[config.mk]
export PLATFORM = ihp-sg13g2
export DESIGN_NAME = clk_div_bank
export DESIGN_NICKNAME = d
export VERILOG_FILES = /design/src/rtl/clk_div_pkg.sv /design/src/rtl/clk_div_chan.sv /design/src/rtl/clk_div_bank.sv
export SDC_FILE = /design/constraint.sdc
export NUM_CORES = 1
export LEC_CHECK = 0
export BUFFER_PORTS_ARGS = -buffer_cell sg13g2_buf_2
export CAP_MARGIN = 15
export CORE_MARGIN = 24
export CORE_UTILIZATION = 45
export CTS_BUF_LIST = sg13g2_buf_8
export DETAILED_ROUTE_END_ITERATION = 6
export PLACE_DENSITY = 0.71
export SLEW_MARGIN = 10
export SYNTH_ARGS = -nofsm -noshare
export SYNTH_HDL_FRONTEND = slang
export SYNTH_SLANG_ARGS = --single-unit
[constraint.sdc]
create_clock -name clk -period 2.25 [get_ports clk]
set_clock_uncertainty 0.2 [all_clocks]
set_input_delay 0.225 -clock clk [delete_from_list [all_inputs] [get_ports clk]]
set_output_delay 0.225 -clock clk [all_outputs]
set_load 0.02 [all_outputs]
[src/rtl/clk_div_pkg.sv]
// Shared definitions for the clock divider bank.
//   mode_e          : output mode of a divider channel (toggle / pulse)
//   DEF_DIV_DEFAULT : default terminal count loaded into every channel on reset
package clk_div_pkg;

    typedef enum logic {
        MODE_TOGGLE = 1'b0,
        MODE_PULSE  = 1'b1
    } mode_e;

    localparam int unsigned DEF_DIV_DEFAULT = 32'd12499999;

endpackage

[src/rtl/clk_div_chan.sv]
// One divider channel: counts 0..div, ticks for one cycle after each terminal
// count and produces either a square wave (toggle) or a copy of tick (pulse).
// Reconfiguration is deferred to the next terminal count so periods are never
// truncated.
//   clk, rst  : clock, synchronous active-high reset
//   en        : channel enable; low clears and holds the channel
//   sync      : restart in phase and apply any pending configuration
//   we        : configuration write aimed at this channel
//   wr_div    : terminal count carried by the write
//   wr_mode   : mode carried by the write (0 toggle, 1 pulse)
//   clk_out   : registered divided output
//   tick      : registered one-cycle terminal-count pulse
//   pend      : a written configuration is waiting to be applied
module clk_div_chan
    import clk_div_pkg::*;
#(
    parameter int unsigned CNT_W   = 32,
    parameter int unsigned DEF_DIV = DEF_DIV_DEFAULT
) (
    input  logic             clk,
    input  logic             rst,
    input  logic             en,
    input  logic             sync,
    input  logic             we,
    input  logic [CNT_W-1:0] wr_div,
    input  logic             wr_mode,
    output logic             clk_out,
    output logic             tick,
    output logic             pend
);

    localparam logic [CNT_W-1:0] RST_DIV = CNT_W'(DEF_DIV);

    logic [CNT_W-1:0] cnt_q, cnt_d;
    logic [CNT_W-1:0] div_q, div_d;
    logic [CNT_W-1:0] pdiv_q, pdiv_d;
    mode_e            mode_q, mode_d;
    mode_e            pmode_q, pmode_d;
    logic             pend_q, pend_d;
    logic             clk_out_q, clk_out_d;
    logic             tick_q, tick_d;

    logic [CNT_W-1:0] next_div;
    mode_e            next_mode;

    always_comb begin
        // Configuration that becomes active on an apply event: a write in the
        // same cycle beats an older pending one.
        next_div  = pend_q ? pdiv_q : div_q;
        next_mode = pend_q ? pmode_q : mode_q;
        if (we) begin
            next_div  = wr_div;
            next_mode = mode_e'(wr_mode);
        end

        cnt_d     = cnt_q;
        div_d     = div_q;
        mode_d    = mode_q;
        pdiv_d    = pdiv_q;
        pmode_d   = pmode_q;
        pend_d    = pend_q;
        clk_out_d = clk_out_q;
        tick_d    = 1'b0;

        if (sync) begin
            cnt_d     = '0;
            clk_out_d = 1'b0;
            div_d     = next_div;
            mode_d    = next_mode;
            pend_d    = 1'b0;
        end else if (!en) begin
            // An idle channel has no period to protect, so writes land directly.
            cnt_d     = '0;
            clk_out_d = 1'b0;
            if (we) begin
                div_d  = wr_div;
                mode_d = mode_e'(wr_mode);
                pend_d = 1'b0;
            end
        end else if (cnt_q == div_q) begin
            cnt_d  = '0;
            tick_d = 1'b1;
            div_d  = next_div;
            mode_d = next_mode;
            pend_d = 1'b0;
            // Leaving toggle mode parks the output low; entering it starts a
            // fresh high half-period.
            if (next_mode == MODE_PULSE) begin
                clk_out_d = (mode_q == MODE_PULSE);
            end else if (mode_q == MODE_PULSE) begin
                clk_out_d = 1'b1;
            end else begin
                clk_out_d = ~clk_out_q;
            end
        end else begin
            cnt_d = cnt_q + CNT_W'(1);
            if (mode_q == MODE_PULSE) begin
                clk_out_d = 1'b0;
            end
            if (we) begin
                pdiv_d  = wr_div;
                pmode_d = mode_e'(wr_mode);
                pend_d  = 1'b1;
            end
        end
    end

    always_ff @(posedge clk) begin
        if (rst) begin
            cnt_q     <= '0;
            div_q     <= RST_DIV;
            mode_q    <= MODE_TOGGLE;
            pdiv_q    <= RST_DIV;
            pmode_q   <= MODE_TOGGLE;
            pend_q    <= 1'b0;
            clk_out_q <= 1'b0;
            tick_q    <= 1'b0;
        end else begin
            cnt_q     <= cnt_d;
            div_q     <= div_d;
            mode_q    <= mode_d;
            pdiv_q    <= pdiv_d;
            pmode_q   <= pmode_d;
            pend_q    <= pend_d;
            clk_out_q <= clk_out_d;
            tick_q    <= tick_d;
        end
    end

    assign clk_out = clk_out_q;
    assign tick    = tick_q;
    assign pend    = pend_q;

endmodule

[src/rtl/clk_div_bank.sv]
// Bank of N_CH independent programmable clock dividers sharing one
// configuration port and one phase-sync input.
//   clk, rst  : clock, synchronous active-high reset
//   ch_en     : per-channel enable
//   sync      : restart all channels in phase
//   cfg_we    : one-cycle configuration write strobe
//   cfg_ch    : target channel (indices >= N_CH are ignored)
//   cfg_div   : new terminal count
//   cfg_mode  : new mode (0 toggle, 1 pulse)
//   clk_out   : divided output per channel
//   tick      : terminal-count pulse per channel
//   cfg_pend  : per-channel pending-configuration flag
module clk_div_bank
    import clk_div_pkg::*;
#(
    parameter int unsigned N_CH    = 2,
    parameter int unsigned CNT_W   = 32,
    parameter int unsigned DEF_DIV = DEF_DIV_DEFAULT
) (
    input  logic                                        clk,
    input  logic                                        rst,
    input  logic [N_CH-1:0]                             ch_en,
    input  logic                                        sync,
    input  logic                                        cfg_we,
    input  logic [((N_CH > 1) ? $clog2(N_CH) : 1)-1:0]  cfg_ch,
    input  logic [CNT_W-1:0]                            cfg_div,
    input  logic                                        cfg_mode,
    output logic [N_CH-1:0]                             clk_out,
    output logic [N_CH-1:0]                             tick,
    output logic [N_CH-1:0]                             cfg_pend
);

    localparam int unsigned CH_W = (N_CH > 1) ? $clog2(N_CH) : 1;

    // Equality decode only matches existing channels, so out-of-range
    // indices fall through without touching any state.
    for (genvar i = 0; i < N_CH; i++) begin : g_chan
        clk_div_chan #(
            .CNT_W   (CNT_W),
            .DEF_DIV (DEF_DIV)
        ) u_chan (
            .clk     (clk),
            .rst     (rst),
            .en      (ch_en[i]),
            .sync    (sync),
            .we      (cfg_we && (cfg_ch == CH_W'(i))),
            .wr_div  (cfg_div),
            .wr_mode (cfg_mode),
            .clk_out (clk_out[i]),
            .tick    (tick[i]),
            .pend    (cfg_pend[i])
        );
    end

endmodule

==> results of run 1 <==
-- cells in the mapped netlist (33+ instances only) --
cell type and instances:
sg13g2_a21o_1 34, sg13g2_a21oi_1 108, sg13g2_nor2_1 93, sg13g2_xor2_1 43
sg13g2_inv_1 37, sg13g2_nand2_1 84, sg13g2_o21ai_1 105, sg13g2_xnor2_1 83
sg13g2_a22oi_1 33, sg13g2_and3_1 39, sg13g2_nor3_1 37, sg13g2_buf_1 62
sg13g2_dfrbpq_1 202
-- power by group through the flow --
stage	clock network, µW	logic (µW)	registers [µW]
CTS	2020	420	4870
global route	2140	479	4870
detailed placement	0	395	4920
global placement	0	388	4920
finish	1990	430	4870
floorplan	0	292	4900
-- worst min-delay path by stage --
stage,start,to,slack (ns),depth (start not counted)
floorplan,g_chan[0].u_chan.div_q[19]$_SDFFE_PP1P_,g_chan[0].u_chan.div_q[19]$_SDFFE_PP1P_,0.07,2
global placement,g_chan[1].u_chan.pdiv_q[7]$_SDFFE_PP0P_,g_chan[1].u_chan.pdiv_q[7]$_SDFFE_PP0P_,0.09,2
detailed placement,g_chan[1].u_chan.pdiv_q[26]$_SDFFE_PP0P_,g_chan[1].u_chan.pdiv_q[26]$_SDFFE_PP0P_,0.09,2
CTS,cfg_div[13],g_chan[0].u_chan.pdiv_q[13]$_SDFFE_PP1P_,0.0002,3
global route,cfg_div[18],g_chan[0].u_chan.pdiv_q[18]$_SDFFE_PP1P_,0.002,3
finish,cfg_div[13],g_chan[0].u_chan.pdiv_q[13]$_SDFFE_PP1P_,0.02,3
-- timing repair --
item,CTS,global route
hold buffers,23,2
resized for setup,0,0
hold endpoints to repair,37,2
-- registers in the layout, indices dropped and copies added (netlist names) --
signal                 flops
g_chan.u_chan.pend         2
g_chan.u_chan.mode_q       2
g_chan.u_chan.tick         2
g_chan.u_chan.div_q       64
g_chan.u_chan.pdiv_q      64
g_chan.u_chan.pmode_q      2
g_chan.u_chan.clk_out      2
g_chan.u_chan.cnt_q       64
-- cell families after synthesis --
kind of cell / share of synthesized area
muxes: 0.00469
other: 0.000375
buffers and inverters: 0.0739
and+or+nand+nor: 0.168
xor gates and xnor gates: 0.0946
DFF: 0.512
AOI/OAI and AO/OA: 0.146
-- per-layer routing --
layer / wire length (µm) / vias to the layer above / global-route usage / share of wire
Metal3: 15900 / 124 / 0.115 / 0.45
Metal2: 18600 / 3641 / 0.175 / 0.53
Metal4: 805 / 0 / 0 / 0.023
Metal1: - / 4382 / - / -
Metal5: 0 / - / 0 / 0
-- layout make-up --
type                       instances  share of cell area
sequential                       202               0.451
timing repair buffer             173              0.0726
multi-input combinational        777               0.364
clock inverter                     1            0.000826
tie                              202              0.0668
inverter                          37             0.00917
clock buffer                      33              0.0355
-- worst reg2reg max path: stages (launching register included) --
cell	delay, ns
sg13g2_dfrbpq_1	0.26
sg13g2_xnor2_1	0.13
sg13g2_nand4_1	0.16
sg13g2_nor4_2	0.34
sg13g2_a21oi_1	0.18
sg13g2_nor2b_1	0.34
sg13g2_buf_1	0.18
sg13g2_a22oi_1	0.07
-- stage by stage --
stage	power [µW]	std cells	utilization	cell area, µm²
after floorplan	5190	1328	-	20800
after global placement	5310	1366	0.491	20700
after detailed placement	5310	1366	0.491	20700
after CTS	7320	1423	0.519	21900
after global routing	7500	1425	0.520	22000
final	7290	1425	0.520	22000
==> impl_results.rst, run 1 <==
.. list-table::
   :header-rows: 1

   * - Metric
     - Value
   * - Critical Path Start
     - g_chan[1].u_chan.cnt_q[4]$_SDFF_PP0_
   * - Area contributors post-synth
     - sg13g2_dfrbpq_1 (51%), sg13g2_xnor2_1 (6.2%), sg13g2_a21oi_1 (5.1%), sg13g2_o21ai_1 (4.9%), sg13g2_nor2_1 (3.5%)
   * - Synth warnings
     - 1
   * - Die height
     - 255 µm
   * - Run status
     - finished clean
   * - Total of endpoints with negative setup slack in the final report
     - 0
   * - Endpoints failing hold
     - 0
   * - Final Net Count
     - approximately 1,500
   * - Total wire length after detailed routing
     - ~35,000 µm
   * - Worst-case vdd ir drop
     - 19,600 µV
   * - Clock insertion delay at the later pin of the skew report
     - approximately 0.27 ns
   * - Residual overflow from global routing
     - 0
   * - Maximum number of pins on one net before global-route repair
     - 9
   * - Reg-to-reg startpoint
     - g_chan[1].u_chan.cnt_q[4]$_SDFF_PP0_
   * - Maximum level of the CTS H-tree
     - 2
   * - Clock root buffer master
     - sg13g2_buf_8
   * - Max-slew headroom
     - 0.851
   * - Starting DRC count in detailed routing
     - 507
   * - Filler cell count
     - 2,380
   * - Cell count after synthesis
     - roughly 1,100
   * - Pre-antenna DRT Iters
     - 4
   * - CP arrival
     - between 1.5 and 2 ns
   * - Slew Viols, Final
     - 0
   * - Via density
     - between 5 and 6
   * - FF+latch count, synth
     - between 200 and 250
   * - Library cell contributing the largest single delay on the critical path
     - sg13g2_nor4_2
   * - Number of clock buffers inserted by TritonCTS
     - 31
   * - Routability-driven placement congestion ratio
     - roughly 0.5
   * - Internal power
     - slightly above 6000 µW
   * - Final routed wire length divided by cell count
     - 24.8 µm
   * - Fin crit share
     - 0.881
   * - Pins over their fanout limit
     - 0
   * - Core ar.
     - 42,200 µm²
   * - Signed area change from the synthesized netlist to the final layout
     - 13.6%
   * - Wire length of the first global-routing pass
     - around 55,000 µm
   * - Critical Path Sink
     - g_chan[1].u_chan.div_q[1]$_SDFFE_PP1P_
   * - Total die area
     - between 60,000 and 70,000 µm²
   * - Required @ worst endpoint
     - between 2 and 2.5 ns
   * - Main synth FF type
     - sg13g2_dfrbpq_1
   * - Chip Width
     - about 260 µm
   * - Number of antenna violations at the first check in global routing
     - 0
   * - Count of pins on the block boundary
     - 46
   * - Antenna cells
     - 0
   * - Post-route DRC
     - 0
   * - Initial core utilization
     - 0.458
   * - Switching pwr
     - between 1000 and 1500 µW
   * - Hold Slack
     - slightly above 0.02 ns
   * - Stages on the worst setup path
     - 7
   * - Bufs and invs on worst path
     - 1
   * - Total GRT Usage
     - 0.0711
   * - Number of global-route vias before repair
     - around 8,400
   * - R2r endpoint
     - g_chan[1].u_chan.div_q[1]$_SDFFE_PP1P_
   * - Synth unique cells
     - 31
   * - FP Rows
     - 54
   * - Top delay family on crit path
     - simple AND/OR/NAND/NOR gates
   * - Min-Delay Path Class
     - primary input to flop
   * - Register-to-register path setup slack
     - approximately 0.27 ns
   * - Setup slack after placement
     - ~0.33 ns
   * - Power density over the cells
     - ~330 nW/µm²
   * - Endpoint kind of the worst setup timing path
     - flop
   * - Maximum buffer depth of the clock tree
     - 3
   * - Clock network fraction of total power
     - 0.273
   * - Share of layout cells above drive strength 1
     - 0.0674
   * - Sequential power share
     - 0.668
   * - Leading area contributor after synthesis
     - sg13g2_dfrbpq_1
   * - Setup Crit Path Kind
     - flop to flop
   * - HPWL Detailed
     - 27,900 µm
   * - Cell chain of the critical path
     - xnor2_1 > nand4_1 > nor4_2 > a21oi_1 > nor2b_1 > buf_1 > a22oi_1
   * - N_taps
     - 0
   * - Nature of the critical path startpoint
     - flop
   * - RSZ-0062 raised after global routing
     - false
   * - Achievable clock frequency
     - 505 MHz
   * - Reg2Reg Depth
     - 7
   * - Register area share after synthesis
     - 0.512
   * - Total via count after detailed routing
     - 8,147
   * - Average size of a mapped cell
     - around 17 µm²
   * - Largest fanout of any net on the critical path
     - 7
   * - Tightest Pin Transition
     - ~0.37 ns
   * - Post-route setup slack
     - 0.269 ns
   * - Area of combinational cells with multiple inputs
     - about 8000 µm²
   * - Minimum period implied by the final worst setup slack
     - between 1.5 and 2 ns
   * - Most frequent cells in the layout
     - sg13g2_dfrbpq_1 (202), sg13g2_tiehi (202), sg13g2_a21oi_1 (108), sg13g2_o21ai_1 (105), sg13g2_buf_1 (98)
   * - Clock transition at the registers of the reported paths
     - 0.03 ns
   * - Proportion of netlist area held by the largest area contributor
     - 0.512
   * - Static power due to leakage
     - approximately 1.4 µW
   * - Maximum capacitance violations
     - 0
   * - Detail Route Antenna Nets
     - 0
   * - Clock sink count
     - between 200 and 250
   * - FF+latch area
     - between 9000 and 10,000 µm²
   * - Relative contribution of combinational cells to total power
     - 0.059
   * - Switching portion of total power
     - 0.167
   * - Number of input and output port buffers inserted
     - 45
   * - Post-Synthesis Cell Area
     - between 15,000 and 20,000 µm²
   * - Setup TNS
     - 0 ns
   * - Number of buffers inserted to repair setup after CTS
     - 0
   * - Critical Path Max Stage Delay
     - approximately 0.34 ns
   * - TritonCTS clock tree
     - built
(Power assumes the default switching activity.)
==> run 2, diff against run 1 <==
--- a/config.mk
+++ b/config.mk
@@ -5,6 +5,7 @@
 export SDC_FILE = /design/constraint.sdc
 export NUM_CORES = 1
 export LEC_CHECK = 0
+export ABC_AREA = 1
 export BUFFER_PORTS_ARGS = -buffer_cell sg13g2_buf_2
 export CAP_MARGIN = 15
 export CORE_MARGIN = 24
==> impl_results.rst, run 2 <==
.. list-table::
   :header-rows: 1

   * - Metric
     - Value
   * - Run status
     - finished with violations (was finished clean)
   * - Violated checks
     - setup timing
   * - Pre-antenna DRT Iters
     - 5 (was 4)
   * - Detail Route Antenna Nets
     - 0 (unchanged)
   * - Post-Synthesis Cell Area
     - 18,500 µm² (was 19,300 µm²)
   * - Number of clock buffers inserted by TritonCTS
     - 31 (unchanged)
   * - Clock sink count
     - 202 (unchanged)
   * - Static power due to leakage
     - 1.16 µW (was 1.37 µW)
   * - Post-route setup slack
     - -0.172 ns (was 0.269 ns)
   * - CP arrival
     - 2.37 ns (was 1.91 ns)
   * - Final routed wire length divided by cell count
     - 23.2 µm (was 24.8 µm)
   * - Proportion of netlist area held by the largest area contributor
     - 0.535 (was 0.512)
   * - Achievable clock frequency
     - 413 MHz (was 505 MHz)
   * - Simple-Gate Fraction of Synth Area
     - 0.142 (was 0.168)
   * - Via density
     - 5.56 (was 5.72)
   * - Count of pins on the block boundary
     - 46 (unchanged)
   * - Power Total
     - 7490 µW (was 7290 µW)
   * - Reg2Reg Depth
     - 21 (was 7)
   * - Nature of the critical path startpoint
     - flop (unchanged)
   * - Main synth FF type
     - sg13g2_dfrbpq_1 (unchanged)
   * - Switching pwr
     - 1300 µW (was 1210 µW)
   * - Clock root buffer master
     - sg13g2_buf_8 (unchanged)
   * - Area contributors post-synth
     - sg13g2_dfrbpq_1 (53%), sg13g2_o21ai_1 (10%), sg13g2_a21oi_1 (6.7%), sg13g2_inv_1 (5.1%), sg13g2_nor2_1 (5.0%) (was sg13g2_dfrbpq_1 (51%), sg13g2_xnor2_1 (6.2%), sg13g2_a21oi_1 (5.1%), sg13g2_o21ai_1 (4.9%), sg13g2_nor2_1 (3.5%))
   * - Antenna cells
     - 0 (unchanged)
   * - Share of layout cells above drive strength 1
     - 0.108 (was 0.0674)
   * - Slew Viols, Final
     - 0 (unchanged)
   * - Total via count after detailed routing
     - 9,082 (was 8,147)
   * - Clock network fraction of total power
     - 0.265 (was 0.273)
   * - Routed wire length on Metal3
     - 16,400 µm (was 15,900 µm)
   * - Maximum level of the CTS H-tree
     - 2 (unchanged)
   * - Clock transition at the registers of the reported paths
     - 0.04 ns (was 0.03 ns)
   * - Required @ worst endpoint
     - 2.19 ns (was 2.18 ns)
   * - Routed Metal2 length
     - 20,100 µm (was 18,600 µm)
   * - Power density over the cells
     - 328 nW/µm² (was 332 nW/µm²)
   * - Min-Delay Path Class
     - primary input to flop (unchanged)
   * - Number of antenna violations at the first check in global routing
     - 0 (unchanged)
   * - Metal4 wire length
     - 1330 µm (was 805 µm)
   * - FF+latch count, synth
     - 202 (unchanged)
   * - TritonCTS clock tree
     - built (unchanged)
   * - Worst Hold Launch
     - cfg_div[7] (was cfg_div[13])
   * - Placed Cells
     - 1,526 (was 1,366)
   * - Maximum capacitance violations
     - 0 (unchanged)
   * - Starting DRC count in detailed routing
     - 624 (was 507)
   * - Multiplexer area fraction after synthesis
     - 0 (was 0.00469)
   * - Number of input and output port buffers inserted
     - 45 (unchanged)
   * - Tightest Pin Transition
     - 0.414 ns (was 0.375 ns)
   * - Internal power
     - 6180 µW (was 6080 µW)
   * - Signed area change from the synthesized netlist to the final layout
     - 23.3% (was 13.6%)
   * - Max-slew headroom
     - 0.835 (was 0.851)
   * - Top post-synthesis cells by count
     - sg13g2_o21ai_1 (211), sg13g2_dfrbpq_1 (202), sg13g2_inv_1 (174), sg13g2_a21oi_1 (136), sg13g2_nor2_1 (128) (was sg13g2_dfrbpq_1 (202), sg13g2_a21oi_1 (108), sg13g2_o21ai_1 (105), sg13g2_nor2_1 (93), sg13g2_nand2_1 (84))
   * - Registers with the most flip-flops
     - g_chan.u_chan.cnt_q: 64 flops, g_chan.u_chan.div_q: 64 flops, g_chan.u_chan.pdiv_q: 64 flops (unchanged)
   * - Core ar.
     - 39,800 µm² (was 42,200 µm²)
   * - Minimum period implied by the final worst setup slack
     - 2.42 ns (was 1.98 ns)
   * - Reg-to-reg startpoint
     - g_chan[0].u_chan.cnt_q[1]$_SDFF_PP0_ (was g_chan[1].u_chan.cnt_q[4]$_SDFF_PP0_)
   * - Total GRT Usage
     - 0.0790 (was 0.0711)
   * - Number of global-route vias before repair
     - 8,974 (was 8,368)
   * - Residual overflow from global routing
     - 0 (unchanged)
   * - Endpoint kind of the worst setup timing path
     - flop (unchanged)
   * - Maximum buffer depth of the clock tree
     - 3 (unchanged)
   * - Final Net Count
     - 1,672 (was 1,464)
   * - Total die area
     - 62,900 µm² (was 65,200 µm²)
   * - Wire length of the first global-routing pass
     - 58,800 µm (was 55,300 µm)
   * - Fraction of the core area covered by cells at the end of the flow
     - 0.573 (was 0.520)
   * - Synth unique cells
     - 26 (was 31)
   * - FP Rows
     - 52 (was 54)
   * - Average size of a mapped cell
     - 15.3 µm² (was 17.2 µm²)
   * - Leading cell type by number of instances after synthesis
     - sg13g2_o21ai_1 (was sg13g2_dfrbpq_1)
   * - Setup Crit Path Kind
     - flop to flop (unchanged)
   * - Commonest non-fill, non-tap cell in the layout
     - sg13g2_o21ai_1
   * - Synth warnings
     - 1 (unchanged)
   * - HPWL Detailed
     - 28,900 µm (was 27,900 µm)
   * - RSZ-0062 raised after global routing
     - true (was false)
   * - Hold Slack
     - 0.0194 ns (was 0.0208 ns)
   * - R2r endpoint
     - g_chan[0].u_chan.cnt_q[30]$_SDFF_PP0_ (was g_chan[1].u_chan.div_q[1]$_SDFFE_PP1P_)
   * - Register area share after synthesis
     - 0.535 (was 0.512)
   * - Total of endpoints with negative setup slack in the final report
     - 14 (was 0)
   * - Cell count after synthesis
     - 1,206 (was 1,127)
   * - Die height
     - 251 µm (was 255 µm)
   * - Worst-case vdd ir drop
     - 7050 µV (was 19,600 µV)
   * - Number of stages on the worst hold path
     - 3 (unchanged)
   * - Setup TNS
     - -1.25 ns (was 0 ns)
   * - Routability-driven placement congestion ratio
     - 0.490 (was 0.502)
   * - Maximum number of pins on one net before global-route repair
     - 9 (unchanged)
   * - Highest routed layer
     - Metal4 (unchanged)
   * - Clock insertion delay at the later pin of the skew report
     - 0.27 ns (about the same)
   * - Relative contribution of combinational cells to total power
     - 0.072 (was 0.059)
   * - Fin crit share
     - 1.08 (was 0.881)
   * - Total wire length after detailed routing
     - 37,800 µm (was 35,300 µm)
   * - Sequential power share
     - 0.663 (was 0.668)
   * - Initial core utilization
     - 0.465 (was 0.458)
   * - Endpoints failing hold
     - 0 (unchanged)
   * - Pins over their fanout limit
     - 0 (unchanged)
   * - Compound-Gate Fraction of Synth Area
     - 0.206 (was 0.146)
   * - Hold endpoint
     - g_chan[1].u_chan.pdiv_q[7]$_SDFFE_PP0P_ (was g_chan[0].u_chan.pdiv_q[13]$_SDFFE_PP1P_)
   * - Leading area contributor after synthesis
     - sg13g2_dfrbpq_1 (unchanged)
   * - Register-to-register path setup slack
     - -0.17 ns (was 0.27 ns)
   * - Number of non-filler instances in the completed layout
     - 1,633 (was 1,425)
   * - Most frequent cells in the layout
     - sg13g2_o21ai_1 (211), sg13g2_tiehi (202), sg13g2_dfrbpq_1 (196), sg13g2_buf_1 (169), sg13g2_inv_1 (167) (was sg13g2_dfrbpq_1 (202), sg13g2_tiehi (202), sg13g2_a21oi_1 (108), sg13g2_o21ai_1 (105), sg13g2_buf_1 (98))
   * - Chip Width
     - 251 µm (was 255 µm)
   * - Parity-gate share of the synthesized area counting xor and xnor cells
     - 0.0369 (was 0.0946)
   * - Largest fanout of any net on the critical path
     - 3 (was 7)
   * - N_taps
     - 0 (unchanged)
   * - Largest family of logic cells by synthesized area
     - compound AO/OA/AOI/OAI gates (was simple AND/OR/NAND/NOR gates)
   * - Switching portion of total power
     - 0.174 (was 0.167)
   * - Post-route DRC
     - 0 (unchanged)
## run 2: cell types whose count changed in the layout (fill, tap and decap cells not counted), moves of 13 or more
cell and change:
sg13g2_a21oi_1 +27, sg13g2_a22oi_1 -13, sg13g2_and3_1 -39, sg13g2_buf_1 +71, sg13g2_buf_2 +20, sg13g2_inv_1 +130
sg13g2_nand2_1 -54, sg13g2_nand2b_1 -23, sg13g2_nand4_1 -13, sg13g2_nor2_1 +26, sg13g2_nor3_2 +21, sg13g2_o21ai_1 +106
sg13g2_xnor2_1 -65, sg13g2_xor2_1 -14
## run 2: cell type report
type | count | area [µm²]
clock buffer | 33 | 778
clock inverter | 1 | 18.1
fill | 2213 | 17000
inverter | 174 | 963
multi-input combinational | 755 | 7320
sequential | 202 | 9910
tie | 202 | 1470
timing repair buffer | 266 | 2350
## run 2: worst max-delay path by stage
stage | cells past startpoint | end | start | slack, ns
after floorplan | 15 | g_chan[1].u_chan.cnt_q[30]$_SDFF_PP0_ | g_chan[1].u_chan.cnt_q[1]$_SDFF_PP0_ | -0.13
after global placement | 20 | g_chan[0].u_chan.cnt_q[28]$_SDFF_PP0_ | g_chan[0].u_chan.cnt_q[1]$_SDFF_PP0_ | 0.02
after detailed placement | 20 | g_chan[0].u_chan.cnt_q[28]$_SDFF_PP0_ | g_chan[0].u_chan.cnt_q[1]$_SDFF_PP0_ | -0.06
after CTS | 15 | g_chan[1].u_chan.cnt_q[30]$_SDFF_PP0_ | g_chan[1].u_chan.cnt_q[1]$_SDFF_PP0_ | -0.004
after global routing | 21 | g_chan[0].u_chan.cnt_q[30]$_SDFF_PP0_ | g_chan[0].u_chan.cnt_q[1]$_SDFF_PP0_ | -0.36
final | 21 | g_chan[0].u_chan.cnt_q[30]$_SDFF_PP0_ | g_chan[0].u_chan.cnt_q[1]$_SDFF_PP0_ | -0.17
## run 2: cell families after synthesis
family	count (synthesis)
flops	202
simple gates	306
xor+xnor	47
buf+inv	248
compound gates	402
other cells	1
## run 2: critical path, stage by stage (launching register included)
cell and delay (ns):
sg13g2_dfrbpq_2 0.19, sg13g2_nand2_2 0.06, sg13g2_nor2_2 0.07, sg13g2_nand2_2 0.06, sg13g2_nor2_2 0.07, sg13g2_nand2_2 0.07
sg13g2_nor2_2 0.08, sg13g2_buf_1 0.08, sg13g2_nand2_2 0.06, sg13g2_nor3_2 0.12, sg13g2_nand4_1 0.17, sg13g2_nor3_2 0.13
sg13g2_buf_2 0.11, sg13g2_nand2_2 0.05, sg13g2_inv_2 0.04, sg13g2_nand2_2 0.05, sg13g2_nor3_2 0.10, sg13g2_nand3_1 0.14
sg13g2_nor3_2 0.14, sg13g2_nand3b_1 0.13, sg13g2_nand2b_1 0.11, sg13g2_a21oi_1 0.06
## run 2: repair_timing
item,CTS,global route
setup endpoints to repair,11,92
hold endpoints to repair,28,0
pin swaps,9,25
hold buffers,22,0
gates resized for setup,3,48
setup buffers,50,26
## run 2: routing by layer
layer	vias up	track usage
Metal5	-	0
Metal2	4008	0.195
Metal3	229	0.125
Metal1	4845	-
Metal4	0	0.00269
## run 2: power groups by stage
stage	Clock, µW	Combinational, µW	Sequential (µW)
CTS	2010	524	4960
finish	1990	540	4960
detailed placement	0	496	5010
floorplan	0	330	4980
global route	2150	606	4970
global placement	0	485	5010
## run 2: through the flow
stage | cell area [µm²] | setup slack [ns]
after CTS | 22600 | -0.00392
after floorplan | 20000 | -0.129
after detailed placement | 21000 | -0.0585
after global routing | 22800 | -0.365
final | 22800 | -0.172
after global placement | 21000 | 0.0227
==> run 3, diff against run 2 <==
--- a/config.mk
+++ b/config.mk
@@ -9,10 +9,10 @@
 export BUFFER_PORTS_ARGS = -buffer_cell sg13g2_buf_2
 export CAP_MARGIN = 15
 export CORE_MARGIN = 24
-export CORE_UTILIZATION = 45
+export CORE_UTILIZATION = 55
 export CTS_BUF_LIST = sg13g2_buf_8
 export DETAILED_ROUTE_END_ITERATION = 6
-export PLACE_DENSITY = 0.71
+export PLACE_DENSITY = 0.83
 export SLEW_MARGIN = 10
 export SYNTH_ARGS = -nofsm -noshare
 export SYNTH_HDL_FRONTEND = slang
==> impl_results.rst, run 3 (same netlist as run 2, synthesis figures left out) <==
.. list-table::
   :header-rows: 1

   * - Metric
     - Value
   * - Worst-case vdd ir drop
     - 5810 µV (was 7050 µV)
   * - Sequential power share
     - 0.658 (was 0.663)
   * - RSZ-0062 raised after global routing
     - true (unchanged)
   * - CP arrival
     - 2.58 ns (was 2.37 ns)
   * - Number of clock buffers inserted by TritonCTS
     - 31 (unchanged)
   * - Clock transition at the registers of the reported paths
     - 0.04 ns (about the same)
   * - Post-route setup slack
     - -0.371 ns (was -0.172 ns)
   * - Metal4 wire length
     - 3560 µm (was 1330 µm)
   * - Achievable clock frequency
     - 382 MHz (was 413 MHz)
   * - Slew Viols, Final
     - 0 (unchanged)
   * - N_taps
     - 0 (unchanged)
   * - Setup slack after placement
     - -0.0705 ns (was -0.0585 ns)
   * - Pre-antenna DRT Iters
     - 5 (unchanged)
   * - Most frequent cells in the layout
     - sg13g2_o21ai_1 (211), sg13g2_buf_1 (210), sg13g2_tiehi (202), sg13g2_dfrbpq_1 (195), sg13g2_inv_1 (164) (was sg13g2_o21ai_1 (211), sg13g2_tiehi (202), sg13g2_dfrbpq_1 (196), sg13g2_buf_1 (169), sg13g2_inv_1 (167))
   * - Switching pwr
     - 1350 µW (was 1300 µW)
   * - Core ar.
     - 32,600 µm² (was 39,800 µm²)
   * - Endpoints failing hold
     - 0 (unchanged)
   * - Area of combinational cells with multiple inputs
     - 7330 µm² (was 7320 µm²)
   * - Post-route DRC
     - 0 (unchanged)
   * - Initial core utilization
     - 0.568 (was 0.465)
   * - Required @ worst endpoint
     - 2.21 ns (was 2.19 ns)
   * - Clock root buffer master
     - sg13g2_buf_8 (unchanged)
   * - FP Rows
     - 47 (was 52)
   * - FF+latch area
     - 9910 µm² (about the same)
   * - Hold Slack
     - 0.00950 ns (was 0.0194 ns)
   * - Detail Route Antenna Nets
     - 0 (unchanged)
   * - Switching portion of total power
     - 0.179 (was 0.174)
   * - Violated checks
     - setup timing (unchanged)
   * - Starting DRC count in detailed routing
     - 774 (was 624)
   * - Share of layout cells above drive strength 1
     - 0.103 (was 0.108)
   * - Setup Crit Path Kind
     - flop to flop (unchanged)
   * - Die height
     - 231 µm (was 251 µm)
   * - Maximum number of pins on one net before global-route repair
     - 9 (unchanged)
   * - Power density over the cells
     - 326 nW/µm² (was 328 nW/µm²)
   * - TritonCTS clock tree
     - built (unchanged)
   * - Registers with the most flip-flops
     - g_chan.u_chan.cnt_q: 64 flops, g_chan.u_chan.div_q: 64 flops, g_chan.u_chan.pdiv_q: 64 flops (unchanged)
   * - Placed Cells
     - 1,523 (was 1,526)
   * - Count of pins on the block boundary
     - 46 (unchanged)
   * - Residual overflow from global routing
     - 0 (unchanged)
   * - Commonest non-fill, non-tap cell in the layout
     - sg13g2_o21ai_1 (unchanged)
   * - Routability-driven placement congestion ratio
     - 0.519 (was 0.490)
   * - Number of input and output port buffers inserted
     - 45 (unchanged)
   * - Clock network fraction of total power
     - 0.268 (was 0.265)
   * - Max-slew headroom
     - 0.852 (was 0.835)
   * - Nature of the critical path startpoint
     - flop (unchanged)
   * - Filler cell count
     - 1,444 (was 2,213)
   * - Pins over their fanout limit
     - 0 (unchanged)
   * - Run status
     - finished with violations (unchanged)
   * - Antenna cells
     - 0 (unchanged)
   * - Power Total
     - 7540 µW (was 7490 µW)
   * - Signed area change from the synthesized netlist to the final layout
     - 25.1% (was 23.3%)
   * - Minimum period implied by the final worst setup slack
     - 2.62 ns (was 2.42 ns)
   * - Total wire length after detailed routing
     - 41,700 µm (was 37,800 µm)
   * - Total GRT Usage
     - 0.0948 (was 0.0790)
   * - Relative contribution of combinational cells to total power
     - 0.074 (was 0.072)
   * - Internal power
     - 6190 µW (was 6180 µW)
   * - Total via count after detailed routing
     - 9,802 (was 9,082)
   * - Total of endpoints with negative setup slack in the final report
     - 29 (was 14)
   * - Static power due to leakage
     - 0.731 µW (was 1.16 µW)
   * - Min-Delay Path Class
     - primary input to flop (unchanged)
   * - Endpoint kind of the worst setup timing path
     - flop (unchanged)
   * - Number of non-filler instances in the completed layout
     - 1,673 (was 1,633)
   * - Final Net Count
     - 1,712 (was 1,672)
   * - Clock sink count
     - 202 (unchanged)
   * - Number of global-route vias before repair
     - 9,231 (was 8,974)
   * - Via density
     - 5.86 (was 5.56)
   * - Maximum level of the CTS H-tree
     - 2 (unchanged)
   * - Routed Metal2 length
     - 21,300 µm (was 20,100 µm)
   * - Maximum capacitance violations
     - 0 (unchanged)
   * - Total die area
     - 53,500 µm² (was 62,900 µm²)
   * - Number of antenna violations at the first check in global routing
     - 0 (unchanged)
   * - Fin crit share
     - 1.16 (was 1.08)
   * - Tightest Pin Transition
     - 0.372 ns (was 0.414 ns)
   * - Routed wire length on Metal3
     - 16,800 µm (was 16,400 µm)
   * - Wire length of the first global-routing pass
     - 60,800 µm (was 58,800 µm)
   * - Chip Width
     - 231 µm (was 251 µm)
   * - HPWL Detailed
     - 28,400 µm (was 28,900 µm)
   * - Clock insertion delay at the later pin of the skew report
     - 0.28 ns (was 0.27 ns)
   * - Maximum buffer depth of the clock tree
     - 3 (unchanged)
   * - Final routed wire length divided by cell count
     - 24.9 µm (was 23.2 µm)
   * - Largest fanout of any net on the critical path
     - 5 (was 3)
## run 3: critical path, stage by stage, from the launching register on
cell and delay, ns:
sg13g2_dfrbpq_2 0.20, sg13g2_inv_2 0.04, sg13g2_nor3_2 0.12, sg13g2_nand4_1 0.21, sg13g2_nor3_2 0.16, sg13g2_nand4_1 0.20, sg13g2_nor3_2 0.12, sg13g2_nand4_1 0.17
sg13g2_nor3_2 0.16, sg13g2_nand3_1 0.13, sg13g2_buf_4 0.11, sg13g2_nor3_2 0.08, sg13g2_nand3_1 0.14, sg13g2_nor3_2 0.22, sg13g2_and2_2 0.17, sg13g2_nor2_2 0.04
sg13g2_nor2_2 0.04
## run 3: routing by layer
layer,track usage,part of all wire,vias up
Metal1,-,-,4916
Metal2,0.246,0.51,4381
Metal3,0.139,0.40,495
Metal4,0.00677,0.085,10
Metal5,0,0.00084,-
## run 3: power by group through the flow
| stage | logic, µW | registers, µW | clock network, µW |
|---|---|---|---|
| 2_1_floorplan | 330 | 4980 | 0 |
| 3_3_place_gp | 474 | 5000 | 0 |
| 3_5_place_dp | 490 | 5010 | 0 |
| 4_1_cts | 526 | 4960 | 2010 |
| 5_1_grt | 617 | 4970 | 2140 |
| 6_report | 558 | 4960 | 2020 |
## run 3: area by class of cell
cell class | instances | share of cell area
flip-flops and latches | 202 | 0.428
multi-input cells | 755 | 0.317
repair buffers | 306 | 0.116
tie cells | 202 | 0.0633
inverters | 174 | 0.0417
clock buffers | 33 | 0.0336
clock inverters | 1 | 0.000784
## run 3: worst paths after layout
| check | from | to | slack, ns | cells past startpoint |
|---|---|---|---|---|
| setup / recovery | g_chan[1].u_chan.cnt_q[3]$_SDFF_PP0_ | g_chan[1].u_chan.cnt_q[30]$_SDFF_PP0_ | -0.37 | 16 |
| hold / removal | cfg_div[21] | g_chan[0].u_chan.div_q[21]$_SDFFE_PP1P_ | 0.009 | 3 |
| setup reg to reg | g_chan[1].u_chan.cnt_q[3]$_SDFF_PP0_ | g_chan[1].u_chan.cnt_q[30]$_SDFF_PP0_ | -0.37 | 16 |
| hold reg to reg | g_chan[0].u_chan.pdiv_q[30]$_SDFFE_PP0P_ | g_chan[0].u_chan.pdiv_q[30]$_SDFFE_PP0P_ | 0.09 | 2 |
## run 3: timing repair
| item | 4_1_cts | 5_1_grt |
|---|---|---|
| hold buffers | 29 | 0 |
| setup endpoints to repair | 11 | 102 |
| setup buffers | 52 | 59 |
| endpoints found under the hold margin | 42 | 0 |
| resized for setup | 1 | 52 |
| pin swaps | 13 | 15 |
## run 3: metrics by stage
stage	util	TNS (ns)	area [µm²]
finish	0.710	-4.69	23100
global route	0.710	-8.72	23100
CTS	0.695	-0.143	22600
detailed placement	0.644	-0.437	21000
global placement	0.644	0	21000
floorplan	-	-0.505	20000
